## config.mk

```make
export PLATFORM = ihp-sg13g2
export DESIGN_NAME = image_ram_write_arbiter
export DESIGN_NICKNAME = d
export VERILOG_FILES = /design/src/rtl/image_ram_write_arbiter.sv
export SDC_FILE = /design/constraint.sdc
export NUM_CORES = 1
export LEC_CHECK = 0
export ABC_CLOCK_PERIOD_IN_PS = 1600
export BUFFER_PORTS_ARGS = -buffer_cell sg13g2_buf_1
export CAP_MARGIN = 10
export CORE_ASPECT_RATIO = 0.6
export CORE_MARGIN = 24
export CORE_UTILIZATION = 40
export CTS_BUF_LIST = sg13g2_buf_8
export DETAILED_ROUTE_END_ITERATION = 16
export HOLD_SLACK_MARGIN = 0.06
export MAX_ROUTING_LAYER = Metal4
export PLACE_DENSITY_LB_ADDON = 0.25
export SYNTH_ARGS = -nofsm -noshare
export SYNTH_HDL_FRONTEND = slang
export SYNTH_SLANG_ARGS = --single-unit
```

## constraint.sdc

```tcl
create_clock -name clk -period 1.6 [get_ports clk]
set_input_delay 0.4 -clock clk [delete_from_list [all_inputs] [get_ports clk]]
set_output_delay 0.4 -clock clk [all_outputs]
set_load 0.01 [all_outputs]
```

## src/rtl/image_ram_write_arbiter.sv

```systemverilog
// Round-robin arbiter sharing the image RAM write port between NUM_LANES PE result streams.
// Optional feature macro: IMAGE_RAM_ARB_BOUNDS_CHECK_EN drops out-of-range entries at push and flags them.
module image_ram_write_arbiter #(
    parameter int NUM_LANES    = 4,
    parameter int ADDR_W       = 16,
    parameter int DATA_W       = 8,
    parameter int FIFO_DEPTH   = 4,
    parameter int NO_OF_PIXELS = 4096
) (
    input  logic                          clk,
    input  logic                          reset,
    input  logic                          start,
    input  logic [NUM_LANES-1:0]          lane_valid,
    output logic [NUM_LANES-1:0]          lane_ready,
    input  logic [NUM_LANES*ADDR_W-1:0]   lane_addr,
    input  logic [NUM_LANES*DATA_W-1:0]   lane_val,
    input  logic [NUM_LANES-1:0]          lane_last,
    input  logic                          ir_enable,
    output logic                          ir_kick,
    output logic                          ir_done,
    output logic [ADDR_W-1:0]             ir_addr,
    output logic [DATA_W-1:0]             ir_val,
    output logic                          busy,
    output logic                          err_oob
);
    localparam int PTR_W   = $clog2(FIFO_DEPTH);
    localparam int LANE_W  = $clog2(NUM_LANES);
    localparam int ENTRY_W = ADDR_W + DATA_W;
    localparam logic [PTR_W:0] FULL_COUNT = (PTR_W + 1)'(FIFO_DEPTH);

    if (NUM_LANES < 2 || NUM_LANES > 8 || FIFO_DEPTH < 2 ||
        (FIFO_DEPTH & (FIFO_DEPTH - 1)) != 0 ||
        64'(NO_OF_PIXELS) > (64'd1 << ADDR_W)) begin : g_param_check
        $error("image_ram_write_arbiter: unsupported parameter set");
    end

    typedef enum logic [2:0] {ST_IDLE, ST_KICK, ST_RUN, ST_DRAIN, ST_DONE} state_t;

    state_t                 state_reg, state_next;
    logic [NUM_LANES-1:0]   last_seen_reg, last_seen_next;
    logic [LANE_W-1:0]      rr_ptr_reg;
    logic [NUM_LANES-1:0]   full, empty, accept, drop, push, pop;
    logic [ENTRY_W-1:0]     head [NUM_LANES];
    logic                   win_found, issue;
    logic [LANE_W-1:0]      win_idx;

`ifdef IMAGE_RAM_ARB_BOUNDS_CHECK_EN
    localparam logic [ADDR_W:0] PIXEL_LIMIT = (ADDR_W + 1)'(NO_OF_PIXELS);
`endif

    genvar gi;
    generate
        for (gi = 0; gi < NUM_LANES; gi++) begin : g_lane
            logic [ENTRY_W-1:0] mem [FIFO_DEPTH];
            logic [PTR_W-1:0]   wr_ptr_reg, rd_ptr_reg;
            logic [PTR_W:0]     count_reg;
            logic [ADDR_W-1:0]  addr;

            assign addr           = lane_addr[gi*ADDR_W +: ADDR_W];
            assign full[gi]       = (count_reg == FULL_COUNT);
            assign empty[gi]      = (count_reg == '0);
            assign lane_ready[gi] = (state_reg == ST_RUN) && !full[gi];
            assign accept[gi]     = lane_valid[gi] && lane_ready[gi];
`ifdef IMAGE_RAM_ARB_BOUNDS_CHECK_EN
            assign drop[gi]       = accept[gi] && ({1'b0, addr} >= PIXEL_LIMIT);
`else
            assign drop[gi]       = 1'b0;
`endif
            assign push[gi]       = accept[gi] && !drop[gi];
            assign pop[gi]        = issue && (win_idx == LANE_W'(gi));
            assign head[gi]       = mem[rd_ptr_reg];

            always_ff @(posedge clk) begin
                if (push[gi]) begin
                    mem[wr_ptr_reg] <= {addr, lane_val[gi*DATA_W +: DATA_W]};
                end
            end

            always_ff @(posedge clk) begin
                if (reset) begin
                    wr_ptr_reg <= '0;
                    rd_ptr_reg <= '0;
                    count_reg  <= '0;
                end else begin
                    if (push[gi]) wr_ptr_reg <= wr_ptr_reg + 1'b1;
                    if (pop[gi])  rd_ptr_reg <= rd_ptr_reg + 1'b1;
                    case ({push[gi], pop[gi]})
                        2'b10:   count_reg <= count_reg + 1'b1;
                        2'b01:   count_reg <= count_reg - 1'b1;
                        default: count_reg <= count_reg;
                    endcase
                end
            end
        end
    endgenerate

    // First non-empty lane at or after the round-robin pointer, wrapping.
    always_comb begin
        int j;
        j         = 0;
        win_found = 1'b0;
        win_idx   = '0;
        for (int k = 0; k < NUM_LANES; k++) begin
            j = int'(rr_ptr_reg) + k;
            if (j >= NUM_LANES) j = j - NUM_LANES;
            if (!win_found && !empty[LANE_W'(j)]) begin
                win_found = 1'b1;
                win_idx   = LANE_W'(j);
            end
        end
    end

    assign issue = ((state_reg == ST_RUN) || (state_reg == ST_DRAIN)) && ir_enable && win_found;

    always_ff @(posedge clk) begin
        if (reset) begin
            rr_ptr_reg <= '0;
            ir_addr    <= '1;
            ir_val     <= '0;
        end else if (issue) begin
            rr_ptr_reg <= (win_idx == LANE_W'(NUM_LANES - 1)) ? '0 : win_idx + 1'b1;
            ir_addr    <= head[win_idx][ENTRY_W-1:DATA_W];
            ir_val     <= head[win_idx][DATA_W-1:0];
        end else begin
            ir_addr    <= '1;
            ir_val     <= '0;
        end
    end

    always_ff @(posedge clk) begin
        if (reset) begin
            state_reg     <= ST_IDLE;
            last_seen_reg <= '0;
        end else begin
            state_reg     <= state_next;
            last_seen_reg <= last_seen_next;
        end
    end

    // DONE waits for the output register to return to the sentinel so the last write is not cut off.
    always_comb begin
        state_next     = state_reg;
        last_seen_next = last_seen_reg;
        case (state_reg)
            ST_IDLE: begin
                last_seen_next = '0;
                if (start) state_next = ST_KICK;
            end
            ST_KICK:  state_next = ST_RUN;
            ST_RUN: begin
                last_seen_next = last_seen_reg | lane_last;
                if (&last_seen_reg) state_next = ST_DRAIN;
            end
            ST_DRAIN: begin
                if ((&empty) && (ir_addr == '1)) state_next = ST_DONE;
            end
            ST_DONE:  state_next = ST_IDLE;
            default:  state_next = ST_IDLE;
        endcase
    end

    assign ir_kick = (state_reg == ST_KICK);
    assign ir_done = (state_reg == ST_DONE);
    assign busy    = (state_reg != ST_IDLE);

`ifdef IMAGE_RAM_ARB_BOUNDS_CHECK_EN
    logic [15:0] oob_count;
    logic        err_oob_reg;
    logic [16:0] oob_sum;

    always_comb begin
        oob_sum = {1'b0, oob_count};
        for (int k = 0; k < NUM_LANES; k++) begin
            oob_sum = oob_sum + {16'b0, drop[k]};
        end
    end

    always_ff @(posedge clk) begin
        if (reset) begin
            oob_count   <= '0;
            err_oob_reg <= 1'b0;
        end else begin
            if (|drop) err_oob_reg <= 1'b1;
            oob_count <= oob_sum[16] ? 16'hFFFF : oob_sum[15:0];
        end
    end

    assign err_oob = err_oob_reg;
`else
    assign err_oob = 1'b0;
`endif

endmodule

```

## ihp-sg13g2_excerpts/config.mk

```make
# Excerpt of ihp-sg13g2/config.mk
# The design's config.mk overrides what is set with ?=.
export DONT_USE_CELLS += \
sg13g2_lgcp_1 \
sg13g2_sighold \
sg13g2_slgcp_1 \
sg13g2_dfrbp_2
export IO_PLACER_V ?= Metal2
export IO_PLACER_H ?= Metal3
export MIN_ROUTING_LAYER    ?= Metal2
export MAX_ROUTING_LAYER    ?= Metal5
```

## ihp-sg13g2_excerpts/tech.lef

```lef
# Excerpt of ihp-sg13g2/lef/sg13g2_tech.lef
LAYER Metal1
  TYPE ROUTING ;
  DIRECTION HORIZONTAL ;
  PITCH 0.42 ;
  WIDTH 0.16 ;
END Metal1
LAYER Metal2
  TYPE ROUTING ;
  DIRECTION VERTICAL ;
  PITCH 0.48 ;
  WIDTH 0.20 ;
END Metal2
LAYER Metal3
  TYPE ROUTING ;
  DIRECTION HORIZONTAL ;
  PITCH 0.42 ;
  WIDTH 0.20 ;
END Metal3
LAYER Metal4
  TYPE ROUTING ;
  DIRECTION VERTICAL ;
  PITCH 0.48 ;
  WIDTH 0.20 ;
END Metal4
LAYER Metal5
  TYPE ROUTING ;
  DIRECTION HORIZONTAL ;
  PITCH 0.42 ;
  WIDTH 0.20 ;
END Metal5
# Excerpt of ihp-sg13g2/lef/sg13g2_stdcell.lef
SITE CoreSite
  CLASS CORE ;
  SIZE 0.48 BY 3.78 ;
END CoreSite
```

## ihp-sg13g2_excerpts/setRC.tcl

```tcl
# Excerpt of ihp-sg13g2/setRC.tcl
# kohm/um and pF/um, for estimates until the routed wires are extracted.
set_layer_rc -layer Metal2 -resistance 2.53519E-03 -capacitance 1.69121E-04
set_layer_rc -layer Metal3 -resistance 1.54329E-03 -capacitance 1.82832E-04
set_layer_rc -layer Metal4 -resistance 6.31424E-04 -capacitance 1.66454E-04
set_layer_rc -layer Metal5 -resistance 6.84051E-04 -capacitance 8.57431E-05
set_wire_rc -signal -resistance 2.07259E-03 -capacitance 1.73072E-04
set_wire_rc -clock -resistance 2.48603E-03 -capacitance 1.44812E-04
```

## ihp-sg13g2_excerpts/cells.lib

```liberty
/* An excerpt, not the whole library; the values are those that the flow read. Cells: for some kinds
   of gate, the type with the most instances after synthesis (run 1). It also covers part of the
   worst setup path after synthesis (run 1). Delay tables are given for some arcs of that path.
   Other cells, attributes and tables are omitted. */
/* ihp-sg13g2/lib/sg13g2_stdcell_typ_1p20V_25C.lib */
library (sg13g2_stdcell_typ_1p20V_25C) {
  delay_model : table_lookup;
  capacitive_load_unit (1,pf);
  leakage_power_unit : "1pW";
  time_unit : "1ns";
  voltage_unit : "1V";
  nom_temperature : 25;
  nom_voltage : 1.2;
  operating_conditions (sg13g2_stdcell_typ_1p20V_25C) {
    process : 1;
    temperature : 25;
    voltage : 1.2;
  }
  lu_table_template (TIMING_DELAY_7x7ds1) {
    variable_1 : input_net_transition;
    variable_2 : total_output_net_capacitance;
  }
  cell (sg13g2_a22oi_1) {
    area : 10.8486;
    cell_leakage_power : 138.865;
    pin (Y) {
      direction : "output";
      function : "!((A1*A2)+(B1*B2))";
    }
    pin (A1) {
      direction : "input";
      capacitance : 0.00310361;
      rise_capacitance : 0.00308057;
      fall_capacitance : 0.00312665;
    }
    pin (A2) {
      direction : "input";
      capacitance : 0.00309569;
      rise_capacitance : 0.00314706;
      fall_capacitance : 0.00304433;
    }
    pin (B1) {
      direction : "input";
      capacitance : 0.00303787;
      rise_capacitance : 0.00317505;
      fall_capacitance : 0.0029007;
    }
    pin (B2) {
      direction : "input";
      capacitance : 0.00301539;
      rise_capacitance : 0.00307879;
      fall_capacitance : 0.002952;
    }
  }
  cell (sg13g2_and3_1) {
    area : 12.7008;
    pin (X) {
      direction : "output";
      function : "(A*B*C)";
      timing () {
        related_pin : "B";
        timing_sense : positive_unate;
        timing_type : combinational;
        cell_rise (TIMING_DELAY_7x7ds1) {
          index_1 ("0.0186, 0.0966, 0.174, 0.3294, 0.6408, 1.263, 2.5074");
          index_2 ("0.001, 0.0234, 0.039, 0.0648, 0.108, 0.18, 0.3");
          values ( \
            "0.0991048, 0.174572, 0.218677, 0.290269, 0.409874, 0.608918, 0.940411", \
            "0.129781, 0.205969, 0.250111, 0.321909, 0.441341, 0.640349, 0.971786", \
            "0.152556, 0.230409, 0.27465, 0.346648, 0.466386, 0.665333, 0.997062", \
            "0.186527, 0.267492, 0.311633, 0.383739, 0.503387, 0.701837, 1.03332", \
            "0.234867, 0.322889, 0.367178, 0.438386, 0.558913, 0.758174, 1.09012", \
            "0.300565, 0.402416, 0.448567, 0.520572, 0.640538, 0.838875, 1.17102", \
            "0.391261, 0.51569, 0.567002, 0.641074, 0.761564, 0.960369, 1.2917" \
          );
        }
      }
    }
    pin (A) {
      direction : "input";
      capacitance : 0.00253572;
      rise_capacitance : 0.0025286;
      fall_capacitance : 0.00254283;
    }
    pin (B) {
      direction : "input";
      capacitance : 0.00251441;
      rise_capacitance : 0.00255653;
      fall_capacitance : 0.00247229;
    }
    pin (C) {
      direction : "input";
      capacitance : 0.00252248;
      rise_capacitance : 0.00257661;
      fall_capacitance : 0.00246835;
    }
  }
  cell (sg13g2_buf_4) {
    area : 14.5152;
    pin (X) {
      direction : "output";
      function : "A";
      timing () {
        related_pin : "A";
        timing_sense : positive_unate;
        timing_type : combinational;
        cell_rise (TIMING_DELAY_7x7ds1) {
          index_1 ("0.0186, 0.0966, 0.174, 0.3294, 0.6408, 1.263, 2.5074");
          index_2 ("0.001, 0.0936, 0.156, 0.2592, 0.432, 0.72, 1.2");
          values ( \
            "0.0708627, 0.146472, 0.190494, 0.262318, 0.382614, 0.582578, 0.915767", \
            "0.112562, 0.189354, 0.233147, 0.305124, 0.425221, 0.625319, 0.958699", \
            "0.142069, 0.221334, 0.264958, 0.336668, 0.456993, 0.657009, 0.989728", \
            "0.186016, 0.270647, 0.313167, 0.384914, 0.504516, 0.704125, 1.03711", \
            "0.250398, 0.343617, 0.387176, 0.458528, 0.576566, 0.774763, 1.10751", \
            "0.343592, 0.452729, 0.497676, 0.567669, 0.685707, 0.882699, 1.21466", \
            "0.476174, 0.609273, 0.659483, 0.731131, 0.84833, 1.04444, 1.3752" \
          );
        }
      }
    }
    pin (A) {
      direction : "input";
      capacitance : 0.00370215;
      rise_capacitance : 0.0038592;
      fall_capacitance : 0.00354511;
    }
  }
  cell (sg13g2_buf_8) {
    area : 23.5872;
    cell_leakage_power : 692.69;
    pin (X) {
      direction : "output";
      function : "A";
    }
    pin (A) {
      direction : "input";
      capacitance : 0.00856578;
      rise_capacitance : 0.00870885;
      fall_capacitance : 0.00842272;
    }
  }
  cell (sg13g2_dfrbpq_1) {
    area : 48.9888;
    cell_leakage_power : 510.516;
    pin (Q) {
      direction : "output";
      function : "IQ";
    }
    pin (CLK) {
      direction : "input";
      capacitance : 0.00276968;
      rise_capacitance : 0.00296935;
      fall_capacitance : 0.00253673;
    }
    pin (D) {
      direction : "input";
      capacitance : 0.00141962;
      rise_capacitance : 0.00140953;
      fall_capacitance : 0.00142972;
    }
    pin (RESET_B) {
      direction : "input";
      capacitance : 0.00508666;
      rise_capacitance : 0.00509659;
      fall_capacitance : 0.00507838;
    }
    ff (IQ,IQN) {
      clear : "RESET_B'";
      clocked_on : "CLK";
      next_state : "D";
    }
  }
  cell (sg13g2_mux2_1) {
    area : 18.144;
    cell_leakage_power : 246.339;
    pin (X) {
      direction : "output";
      function : "(!S*A0)+(S*A1)";
    }
    pin (A0) {
      direction : "input";
      capacitance : 0.00278055;
      rise_capacitance : 0.00282301;
      fall_capacitance : 0.00273808;
    }
    pin (A1) {
      direction : "input";
      capacitance : 0.00288461;
      rise_capacitance : 0.0029269;
      fall_capacitance : 0.00284232;
    }
    pin (S) {
      direction : "input";
      capacitance : 0.00505031;
      rise_capacitance : 0.00509659;
      fall_capacitance : 0.00500403;
    }
  }
  cell (sg13g2_nor2_1) {
    area : 7.2576;
    cell_leakage_power : 82.9235;
    pin (Y) {
      direction : "output";
      function : "!(A+B)";
    }
    pin (A) {
      direction : "input";
      capacitance : 0.00304068;
      rise_capacitance : 0.00301218;
      fall_capacitance : 0.00306918;
    }
    pin (B) {
      direction : "input";
      capacitance : 0.00291906;
      rise_capacitance : 0.00299277;
      fall_capacitance : 0.00284534;
    }
  }
}
```

* Cells and area after synthesis (run 1), for the excerpt's cell types
** Instances and area
- dfrbpq_1 :: number 453, area 22191.9 um^2
- mux2_1 :: number 407, area 7384.6 um^2
- nor2_1 :: number 46, area 333.8 um^2
- buf_8 :: number 35, area 825.6 um^2
- buf_4 :: number 32, area 464.5 um^2
- a22oi_1 :: number 31, area 336.3 um^2
- and3_1 :: number 5, area 63.5 um^2
- other types (32) :: number 350, area 6658.8 um^2
- all cells :: number 1359, area 38259.1 um^2

* Worst setup path after synthesis (run 1), arc by arc
Ideal clock, no wire load.
** Launch
- Path kind :: reg2reg
- Clock arrival at the launching flip-flop :: 0.0000 ns
** Arc by arc
- dfrbpq_1 :: pins CLK->Q, edge in and out rise->fall, slew at the input 0.0000 ns, fanout 1, load capacitance 0.0168 pF, cell delay 0.1839 ns, arrival at the output 0.1839 ns
- buf_16 :: pins A->X, edge in and out fall->fall, slew at the input 0.0597 ns, fanout 7, load capacitance 0.0226 pF, cell delay 0.0865 ns, arrival at the output 0.2704 ns
- nor2_2 :: pins A->Y, edge in and out fall->rise, slew at the input 0.0216 ns, fanout 6, load capacitance 0.0181 pF, cell delay 0.0916 ns, arrival at the output 0.3620 ns
- and2_2 :: pins B->X, edge in and out rise->rise, slew at the input 0.0955 ns, fanout 1, load capacitance 0.0087 pF, cell delay 0.1328 ns, arrival at the output 0.4948 ns
- buf_8 :: pins A->X, edge in and out rise->rise, slew at the input 0.0380 ns, fanout 4, load capacitance 0.0250 pF, cell delay 0.0747 ns, arrival at the output 0.5695 ns
- and3_1 :: pins B->X, edge in and out rise->rise, slew at the input 0.0268 ns, fanout 1, load capacitance 0.0087 pF, cell delay 0.1283 ns, arrival at the output 0.6978 ns
- buf_8 :: pins A->X, edge in and out rise->rise, slew at the input 0.0539 ns, fanout 4, load capacitance 0.0192 pF, cell delay 0.0802 ns, arrival at the output 0.7780 ns
- nand2_2 :: pins B->Y, edge in and out rise->fall, slew at the input 0.0248 ns, fanout 3, load capacitance 0.0108 pF, cell delay 0.0569 ns, arrival at the output 0.8349 ns
- nor2_1 :: pins B->Y, edge in and out fall->rise, slew at the input 0.0555 ns, fanout 1, load capacitance 0.0039 pF, cell delay 0.0639 ns, arrival at the output 0.8988 ns
- buf_4 :: pins A->X, edge in and out rise->rise, slew at the input 0.0573 ns, fanout 6, load capacitance 0.0378 pF, cell delay 0.1219 ns, arrival at the output 1.0207 ns
- buf_8 :: pins A->X, edge in and out rise->rise, slew at the input 0.0552 ns, fanout 10, load capacitance 0.0510 pF, cell delay 0.0933 ns, arrival at the output 1.1140 ns
- mux2_1 :: pins S->X, edge in and out rise->fall, slew at the input 0.0399 ns, fanout 1, load capacitance 0.0014 pF, cell delay 0.1490 ns, arrival at the output 1.2630 ns
** At the end point
- Data arrival time :: 1.2630 ns
- Required time :: 1.4784 ns
- Setup slack :: 0.2154 ns

==> results of run 1 <==
-- routing by layer --
layer   vias up  track usage (%)
Metal1     6494                -
Metal2     5536             16.3
Metal5        -                -
Metal4        0           0.0364
Metal3       82             13.7
-- stage by stage --
step           hold slack, ns  setup slack (ns)  cells  util, %
2_1_floorplan           0.260             0.215   1811        -
5_1_grt                 0.185           -0.0369   2115     47.7
4_1_cts                 0.189           0.00174   2092     47.4
3_5_place_dp            0.278           -0.0978   2002     45.3
3_3_place_gp            0.274            -0.104   2002     45.3
6_report                0.235            0.0199   2115     47.7
-- worst max-delay path by stage --
stage / from / end / slack (ns) / depth (start not counted)
after floorplan: state_reg[2] / g_lane[1].mem[3][10] / 0.22 / 11
after global placement: lane_valid[2] / g_lane[2].mem[2][9] / -0.10 / 5
after detailed placement: lane_valid[2] / g_lane[2].mem[2][9] / -0.1 / 5
after CTS: state_reg[0] / g_lane[3].mem[2][6] / 0.002 / 6
after global routing: g_lane[3].count_reg[2] / ir_addr[5] / -0.04 / 9
final: g_lane[3].count_reg[2] / g_lane[0].count_reg[2] / 0.02 / 9
-- cell usage after synthesis, types with 9 or more instances --
library cell and count:
inv_1 12, buf_4 32, a21oi_1 20, nor2_1 46, mux2_1 407, buf_8 35, and2_1 14, o21ai_1 11
buf_2 22, dfrbpq_1 453, buf_16 9, a22oi_1 31, mux4_1 102, nand2_1 25, buf_1 25, xnor2_1 15
nor2b_1 11, nand3_1 12
-- power groups by stage --
stage                     clock network [W]  logic (W)  registers, W
after global routing                0.00718    0.00397        0.0180
after floorplan                           0    0.00256        0.0178
after CTS                           0.00676    0.00363        0.0179
after detailed placement                  0    0.00358        0.0180
after global placement                    0    0.00356        0.0180
final                               0.00669    0.00363        0.0179
-- kinds of logic after synthesis --
group                     after synthesis
AOI/OAI and AO/OA                      76
muxes                                 509
and+or+nand+nor                       160
xor gates and xnor gates               23
buffers and inverters                 136
other                                   2
DFF                                   453
-- what timing repair did --
action,4_1_cts,5_1_grt
pin swaps,6,17
setup buffers,7,20
gates resized for setup,2,34
endpoints found under the setup margin,40,175
-- cell type report --
type                            count  area share (%)
Clock buffer                       81            4.28
Antenna cell                        3          0.0366
Inverter                           13           0.171
Multi-Input combinational cell    768            31.2
Tie cell                          454            7.38
Timing Repair Buffer              341            7.14
Clock inverter                      2          0.0285
Sequential cell                   453            49.7
-- tightest hold or removal path, delay by kind of cell --
kind / cells / cell delay [ns]
compound gates: 1 / 0.06
buf+inv: 1 / 0.05
simple gates: 1 / 0.03
==> qor.txt, run 1 <==
Routed Antenna Nets = 0
Worst Hold Depth = 3
Yosys Warn Count = 1
sequential cell area = 22,200 um2
ys flop type = dfrbpq_1
Sw Ratio = 18.1%
DIE WIDTH = 447 um
tap cells = 0
Layout Nets = 2,213
post-synth top area cell = dfrbpq_1
DRC = 0
max reg flops = 384
reg2reg end = g_lane[0].count_reg[2]
worst relative slew slack = 85.6%
DR WL Metal3 = 37,300 um
most frequent cells in the layout = tiehi (453), dfrbpq_1 (445), mux2_1 (405), buf_1 (237), buf_8 (110)
CTS Buffer Depth = 3
Routed WL per cell = 35.3 um
CTS tree = built
net switching power = 0.00510 W
DP Area = 42,400 um2
Die Y = 288 um
Yosys top cell area share = 58.0%
FMAX = 0.633 GHz
final wirelength = 74,600 um
Startpoint Class = flip-flop
Critical Path, Cell by Cell = nor3_2 > buf_1 > o21ai_1 > o21ai_1 > buf_4 > buf_1 > nand3_1 > mux2_1 > mux2_1
main combinational cell family by area after synthesis = multiplexers
slew at the pin closest to its max-slew limit = 0.361 ns
Fin. Hold Viols = 0
Critical Path Max Stage Delay = 0.21 ns
power share of the clock group = 23.8%
first-pass GRT wire length = 108,000 um
vias in the first global route = 13,700
clk slew on worst S/H paths = 0.04 ns
Reg power frac = 63.4%
Crit path max-delay family = simple AND/OR/NAND/NOR gates
max-fanout violation count = 1
simple-gate area share of the yosys netlist = 3.85%
Seq cells post-synth = 453
Initial Utilization = 40.9%
count of pins over their slew limit = 0
Final Power = 0.0282 W
RSZ-0062 raised after global routing = yes
I/O Pins = 140
Hold Path Origin = lane_last[3]
GR Overflow Total = 0
Synth Instances = 1,359
Min-Delay Endpoint = last_seen_reg[3]
GP Congestion = 0.604
Seq/Total Area, Yosys = 58.0%
Core Rows = 62
design area = 44,600 um2
Root Buffer = buf_8
worst hold-check path type = primary input to flip-flop
CP Capture Type = flip-flop
failing checks = fanout limit
Core Box Area = 93,500 um2
post-DP HPWL = 59,400 um
Worst Path Max Fanout = 6
kind of critical path = flip-flop to flip-flop
TritonCTS Buffers = 74
Fillers = 5,104
Register-to-Register Path Depth = 9
highest metal used = Metal4
Multi-input gate area = 13,900 um2
Max-cap violations = 0
peak supply drop = 7.64 mV
Comb pwr share = 12.9%
crit path DAT = 1.81 ns
CTS HTree Levels = 4
routed vias/inst = 5.73
global-route usage over all layers = 10.3%
Reg2Reg Setup Slack = 0.02 ns
worst path required time = 1.83 ns
XOR/XNOR Fraction of Synth Area = 0.873%
Worst-Skew Late Latency = 0.35 ns
static leakage = 3330 nW
First-pass DRT Iterations = 4
final setup TNS = 0 ns
# port buffers = 138
commonest non-fill, non-tap cell in the layout = tiehi
endpoints failing setup = 0
Synth cell types = 39
antenna violations before repair = 3
Synth Area per Inst = 28.2 um2
Worst path slowest cell = nand3_1
hold_buf cts = 0
crit share post-route = 98.8%
share of cells above drive strength 1 = 11.1%
largest net degree at the start of global routing = 17
Metal4 wire len = 553 um
synthesized area = 38,300 um2
Layout area overhead = 16.7%
wl on Metal2 = 36,800 um
initial DRC count = 351
FF-to-FF Start = g_lane[3].count_reg[2]
Final min period = 1.58 ns
die area = 129,000 um2
outcome = complete, but fails checks
multiplexer share of the synthesized area = 29.5%
PwrDens = 631 nW/um2
DR vias = 12,100
synth top area cells = dfrbpq_1 (58%), mux2_1 (19%), mux4_1 (10%), buf_8 (2.2%), buf_4 (1.2%)
total internal power = 0.0231 W
critical path buffer and inverter count = 3
worst clock skew = 0.0138 ns
Clock Sinks = 453
compound-cell area share of the yosys netlist = 2.15%
Note: power is estimated with default switching activity, not from simulation.
==> run 2, diff against run 1 <==
CELL_PAD_IN_SITES_DETAIL_PLACEMENT = 1   (was default)
CELL_PAD_IN_SITES_GLOBAL_PLACEMENT = 2   (was default)
==> qor.txt, run 2 (synthesized netlist as in run 1, its figures left out) <==
kind of critical path = flip-flop to flip-flop
ant diodes = 0 (-3)
worst hold-check path type = primary input to flip-flop
Core Box Area = 93,500 um2 (unchanged)
CTS Buffer Depth = 3 (unchanged)
Worst Path Max Fanout = 8 (+2)
Final Power = 0.0283 W (+0.61%)
Fin. Hold Viols = 0 (unchanged)
GR Overflow Total = 0 (unchanged)
Initial Utilization = 40.9% (unchanged)
GP Congestion = 0.598 (-0.93%)
post-DP HPWL = 62,000 um (+4.4%)
Worst path slowest cell = or3_1
commonest non-fill, non-tap cell in the layout = tiehi
max reg flops = 384 (unchanged)
TritonCTS Buffers = 74 (unchanged)
max-fanout violation count = 1 (unchanged)
I/O Pins = 140 (unchanged)
static leakage = 3160 nW (-5.1%)
hold_buf cts = 0 (unchanged)
most frequent cells in the layout = tiehi (453), dfrbpq_1 (447), mux2_1 (407), buf_1 (221), buf_8 (115)
DIE WIDTH = 447 um (unchanged)
Layout Nets = 2,205 (-0.36%)
Critical Path Max Stage Delay = 0.22 ns (about the same)
worst relative slew slack = 89.4% (+3.8 points)
RSZ-0062 raised after global routing = yes
Critical Path, Cell by Cell = or3_1 > a221oi_1 > o21ai_1 > buf_8 > and2_2 > a22oi_1 > buf_4 > a21oi_2
DR vias = 12,200 (+0.92%)
worst clock skew = 0.0108 ns (-0.00301 ns)
CTS HTree Levels = 4 (unchanged)
antenna violations before repair = 0 (-3)
outcome = complete, but fails checks
peak supply drop = 8.34 mV (+9.2%)
Startpoint Class = flip-flop
first-pass GRT wire length = 114,000 um (+5.4%)
Die Y = 288 um (unchanged)
clk slew on worst S/H paths = 0.03 ns (about the same)
DR WL Metal3 = 38,700 um (+3.8%)
DRC = 0 (unchanged)
die area = 129,000 um2 (unchanged)
final wirelength = 78,400 um (+5.0%)
final setup TNS = 0 ns (unchanged)
crit path DAT = 1.76 ns (-0.05 ns)
Routed WL per cell = 37.3 um (+5.6%)
tap cells = 0 (unchanged)
Final Util = 47.8% (+0.072 points)
Layout area overhead = 16.8%
failing checks = fanout limit
worst path required time = 1.83 ns (about the same)
FMAX = 0.655 GHz (+3.4%)
Max-cap violations = 0 (unchanged)
Worst-Skew Late Latency = 0.35 ns (about the same)
Clock Sinks = 453 (unchanged)
Metal4 wire len = 1050 um (+90%)
Core Rows = 62 (unchanged)
routed vias/inst = 5.81 (+1.5%)
# port buffers = 138 (unchanged)
global-route usage over all layers = 10.9% (+0.56 points)
endpoints failing setup = 0 (unchanged)
PwrDens = 634 nW/um2 (+0.46%)
crit share post-route = 95.5% (-3.3 points)
Routed Antenna Nets = 0 (unchanged)
count of pins over their slew limit = 0 (unchanged)
share of cells above drive strength 1 = 10.9% (-0.19 points)
slew at the pin closest to its max-slew limit = 0.265 ns (-0.0958 ns)
wl on Metal2 = 38,600 um (+4.9%)
largest net degree at the start of global routing = 17 (unchanged)
First-pass DRT Iterations = 4 (unchanged)
initial DRC count = 415 (+18%)
CTS tree = built
Root Buffer = buf_8
vias in the first global route = 14,200 (+4.0%)
CP Capture Type = flip-flop
Final min period = 1.53 ns (-0.0526 ns)
run 2: cell types whose count changed in the layout (fill, tap and decap cells not counted), sizes merged:
cell       change
inv            -2
buf            -7
antennanp      -3
run 2: timing repair:
item	4_1_cts	5_1_grt
endpoints found under the hold margin	0	0
pin swaps	1	17
setup buffers	0	18
gates resized for setup	1	14
setup endpoints to repair	2	41
run 2: final cells by class:
type                       instances  area [um2]
sequential                       453       22200
fill                            5678       48800
inverter                          13        76.2
multi-input combinational        768       13900
timing repair buffer             333        3280
clock buffer                      82        1930
tie                              454        3290
run 2: path summary, 6_finish.rpt:
check | slack [ns] | cells past startpoint | startpoint | end
setup / recovery | 0.07 | 8 | g_lane[0].count_reg[0] | ir_val[7]
hold / removal | 0.24 | 3 | lane_last[1] | last_seen_reg[1]
setup reg to reg | 0.07 | 8 | g_lane[0].count_reg[0] | ir_val[7]
hold reg to reg | 0.29 | 2 | last_seen_reg[1] | last_seen_reg[1]
run 2: metal layers:
layer	up-vias	GRT usage [%]	part of all wire, %
Metal5	-	-	0
Metal1	6466	-	-
Metal4	0	0	1.3
Metal2	5684	17.5	49
Metal3	74	14.2	49
run 2: through the flow:
| stage | worst slack (ns) | hold WS, ns | area (um2) | std cells |
|---|---|---|---|---|
| 4_1_cts | 0.0122 | 0.200 | 44500 | 2085 |
| 3_5_place_dp | -0.0438 | 0.284 | 42600 | 2003 |
| 2_1_floorplan | 0.215 | 0.260 | 41500 | 1811 |
| 6_report | 0.0725 | 0.239 | 44700 | 2103 |
| 3_3_place_gp | -0.0561 | 0.279 | 42600 | 2003 |
| 5_1_grt | -0.0397 | 0.198 | 44700 | 2103 |
run 2: critical path, delay by kind of cell (launching register included):
kind	cells	cell delay [ns]
compound gates	4	0.55
simple gates	2	0.37
buf+inv	2	0.28
flops	1	0.19
run 2: report_power, final:
part	internal [W]	switching, W	total [W]
clock network	0.00377	0.00299	0.00676
registers	0.0173	0.000522	0.0178
logic	0.00209	0.00165	0.00374
total	0.0232	0.00516	0.0283
==> run 3, diff against run 2 <==
ABC_AREA = 1   (was default)
==> qor.txt, run 3 <==
net switching power = 0.0105 W (+100%)
post-synth top area cell = dfrbpq_1
power share of the clock group = 18.0% (-5.8 points)
Startpoint Class = flip-flop
post-DP HPWL = 80,900 um (+30%)
Seq cells post-synth = 453 (unchanged)
Max-cap violations = 0 (unchanged)
Comb pwr share = 30.3% (+17 points)
Layout area overhead = 23.1%
worst path required time = 1.83 ns (about the same)
Die Y = 290 um (+0.96%)
worst clock skew = 0.00937 ns (-0.00140 ns)
Root Buffer = buf_8
I/O Pins = 140 (unchanged)
Critical Path, Cell by Cell = nor2_2 > nand3_1 > nand3_1 > nand2_2 > nor2_2 > buf_1 > nand2_2 > nand2_2 > inv_2 > nand2_2 > buf_8 > buf_8 > buf_1 > nand4_1 > nand2_2 > nand3_1 > nand2_1 > nor2_2
GR Metal4 Demand/Resource = 0.121% (+0.12 points)
first-pass GRT wire length = 148,000 um (+30%)
Crit path max-delay family = simple AND/OR/NAND/NOR gates
Reg power frac = 51.7% (-11 points)
# port buffers = 138 (unchanged)
initial DRC count = 742 (+79%)
hold_buf cts = 0 (unchanged)
TritonCTS Buffers = 74 (unchanged)
Post-Place Cells = 3,244 (+62%)
max-fanout violation count = 1 (unchanged)
Final Power = 0.0377 W (+33%)
crit share post-route = 115% (+20 points)
Fillers = 6,658 (+17%)
largest net degree at the start of global routing = 17 (unchanged)
grt peak-use layer = Metal2
count of pins over their slew limit = 0 (unchanged)
top cells by count, synth = o21ai_1 (468), dfrbpq_1 (453), nand2_1 (417)
Metal2 usage in global routing = 21.2% (+3.7 points)
Initial Utilization = 40.7% (-0.20 points)
First-pass DRT Iterations = 5 (+1)
Layout Nets = 3,479 (+58%)
share of cells above drive strength 1 = 11.3% (+0.45 points)
Core Box Area = 96,100 um2 (+2.8%)
Worst path slowest cell = dfrbpq_2
Routed WL per cell = 29.8 um (-20%)
max reg flops = 384 (unchanged)
static leakage = 2900 nW (-8.3%)
critical path buffer and inverter count = 5 (+3)
Final Non-Filler Cells = 3,377 (+61%)
kind of critical path = flip-flop to flip-flop
Final Util = 50.1% (+2.3 points)
Sw Ratio = 27.8% (+9.6 points)
GP Congestion = 0.575 (-3.8%)
Register-to-Register Path Depth = 18 (+10)
Worst Path Max Fanout = 4 (-4)
failing checks = fanout limit, setup timing
Routed Antenna Nets = 0 (unchanged)
critical path depth = 18 (+10)
PwrDens = 782 nW/um2 (+23%)
ant diodes = 0 (unchanged)
die area = 131,000 um2 (+2.0%)
crit path DAT = 2.07 ns (+0.31 ns)
Synth Area per Inst = 16.0 um2 (-43%)
DP Worst Slack = -0.433 ns (-0.390 ns)
Critical Path Max Stage Delay = 0.19 ns (-0.03 ns)
outcome = complete, but fails checks
FMAX = 0.542 GHz (-17%)
DIE WIDTH = 452 um (+1.0%)
Core Rows = 63 (+1.6%)
Crit path top cell by count = nand2_2
CP Capture Type = flip-flop
worst hold-check path type = primary input to flip-flop
clk slew on worst S/H paths = 0.03 ns (about the same)
reg2reg end = g_lane[2].count_reg[1]
DR vias = 18,700 (+53%)
commonest non-fill, non-tap cell in the layout = o21ai_1
Clock Sinks = 453 (unchanged)
final setup TNS = -8.94 ns (-8.94 ns)
Reg2Reg Setup Slack = -0.25 ns (-0.32 ns)
peak supply drop = 18.4 mV (+120%)
endpoints failing setup = 53 (+53)
slew at the pin closest to its max-slew limit = 0.396 ns (+0.131 ns)
Seq/Total Area, Yosys = 56.7% (-1.3 points)
tap cells = 0 (unchanged)
CTS Buffer Depth = 3 (unchanged)
RSZ-0062 raised after global routing = yes
FF-to-FF Start = g_lane[0].count_reg[0]
Yosys Warn Count = 1 (unchanged)
final wirelength = 101,000 um (+29%)
worst setup margin = -0.246 ns (-0.319 ns)
antenna violations before repair = 0 (unchanged)
synth top area cells = dfrbpq_1 (57%), o21ai_1 (11%), nand2_1 (7.7%), a21oi_1 (7.1%), inv_1 (3.6%)
Critical Path Sink = g_lane[2].count_reg[1]
sequential cell area = 22,200 um2 (about the same)
vias in the first global route = 20,300 (+43%)
DRC = 0 (unchanged)
total internal power = 0.0272 W (+17%)
Metal3 Use GR = 17.4% (+3.2 points)
Yosys top cell area share = 56.7% (-1.3 points)
routed vias/inst = 5.53 (-4.8%)
Fin. Hold Viols = 0 (unchanged)
CTS tree = built
synthesized area = 39,100 um2 (+2.3%)
Final min period = 1.85 ns (+0.319 ns)
Synth Instances = 2,447 (+80%)
most common cell in the netlist = o21ai_1
CTS HTree Levels = 4 (unchanged)
Worst-Skew Late Latency = 0.35 ns (about the same)
ys flop type = dfrbpq_1
GR Overflow Total = 0 (unchanged)
global-route usage over all layers = 13.3% (+2.4 points)
CP startpoint = g_lane[0].count_reg[0]
worst relative slew slack = 84.2% (-5.2 points)
Synth cell types = 35 (-10%)
Multi-input gate area = 14,000 um2 (+0.59%)
most frequent cells in the layout = o21ai_1 (468), tiehi (453), dfrbpq_1 (450), buf_1 (422), nand2_1 (405)
[run 3: cell types whose count changed in the layout (fill, tap and decap cells not counted), sizes merged, moves of 23 or more]
| cell | previous run | this run |
|---|---|---|
| a21o | 0 | 57 |
| mux4 | 102 | 0 |
| buf | 415 | 657 |
| nand3 | 12 | 35 |
| nor2 | 49 | 124 |
| nand2 | 28 | 432 |
| inv | 13 | 271 |
| nor3 | 11 | 37 |
| a21oi | 28 | 306 |
| mux2 | 407 | 0 |
| o21ai | 11 | 468 |
[run 3: how the worst min path moves through the flow]
| stage | startpoint | end | slack (ns) | depth (start not counted) |
|---|---|---|---|---|
| floorplan | last_seen_reg[3] | last_seen_reg[3] | 0.26 | 2 |
| global placement | last_seen_reg[2] | last_seen_reg[2] | 0.27 | 2 |
| detailed placement | last_seen_reg[2] | last_seen_reg[2] | 0.28 | 2 |
| CTS | lane_last[0] | last_seen_reg[0] | 0.20 | 3 |
| global route | lane_last[1] | last_seen_reg[1] | 0.18 | 3 |
| finish | lane_last[1] | last_seen_reg[1] | 0.25 | 3 |
[run 3: layout make-up]
type / instances / share of cell area (%)
tie: 454 / 6.84
sequential: 453 / 46.1
multi-input combinational: 1542 / 29.0
clock buffer: 82 / 4.01
timing repair buffer: 575 / 10.9
inverter: 271 / 3.18
[run 3: metrics by stage]
step | hold slack (ns) | instance area (um2)
final | 0.247 | 48200
after global routing | 0.185 | 48200
after CTS | 0.197 | 47600
after detailed placement | 0.277 | 44900
after global placement | 0.274 | 44900
after floorplan | 0.262 | 42400
[run 3: what timing repair did]
item / CTS / global route
pin swaps: 39 / 68
setup buffers: 30 / 34
gates resized for setup: 92 / 79
endpoints found under the setup margin: 311 / 343
cloned: 0 / 0
[run 3: cells by family after synthesis]
family,Yosys count,synth area share [%]
xor gates and xnor gates,8,0.297
and+or+nand+nor,686,13.9
other,2,0.0371
DFF,453,56.7
AOI/OAI and AO/OA,848,20.3
buffers and inverters,450,8.77
[run 3: worst min-delay path: stages]
cell	delay (ns)
buf_1	0.05
a21oi_1	0.07
nor2_1	0.03
[run 3: power groups by stage]
stage	Sequential (W)	Combinational, W	Clock, W
2_1_floorplan	0.0193	0.00565	0
3_3_place_gp	0.0196	0.00897	0
3_5_place_dp	0.0196	0.00932	0
4_1_cts	0.0195	0.0104	0.00687
5_1_grt	0.0197	0.0125	0.00730
6_report	0.0195	0.0114	0.00680
[run 3: routing by layer]
layer / wire [um] / part of all wire [%] / vias to the layer above
Metal1: - / - / 9832
Metal2: 50500 / 50 / 8615
Metal3: 48700 / 48 / 240
Metal4: 1490 / 1.5 / 0
Metal5: 0 / 0 / -
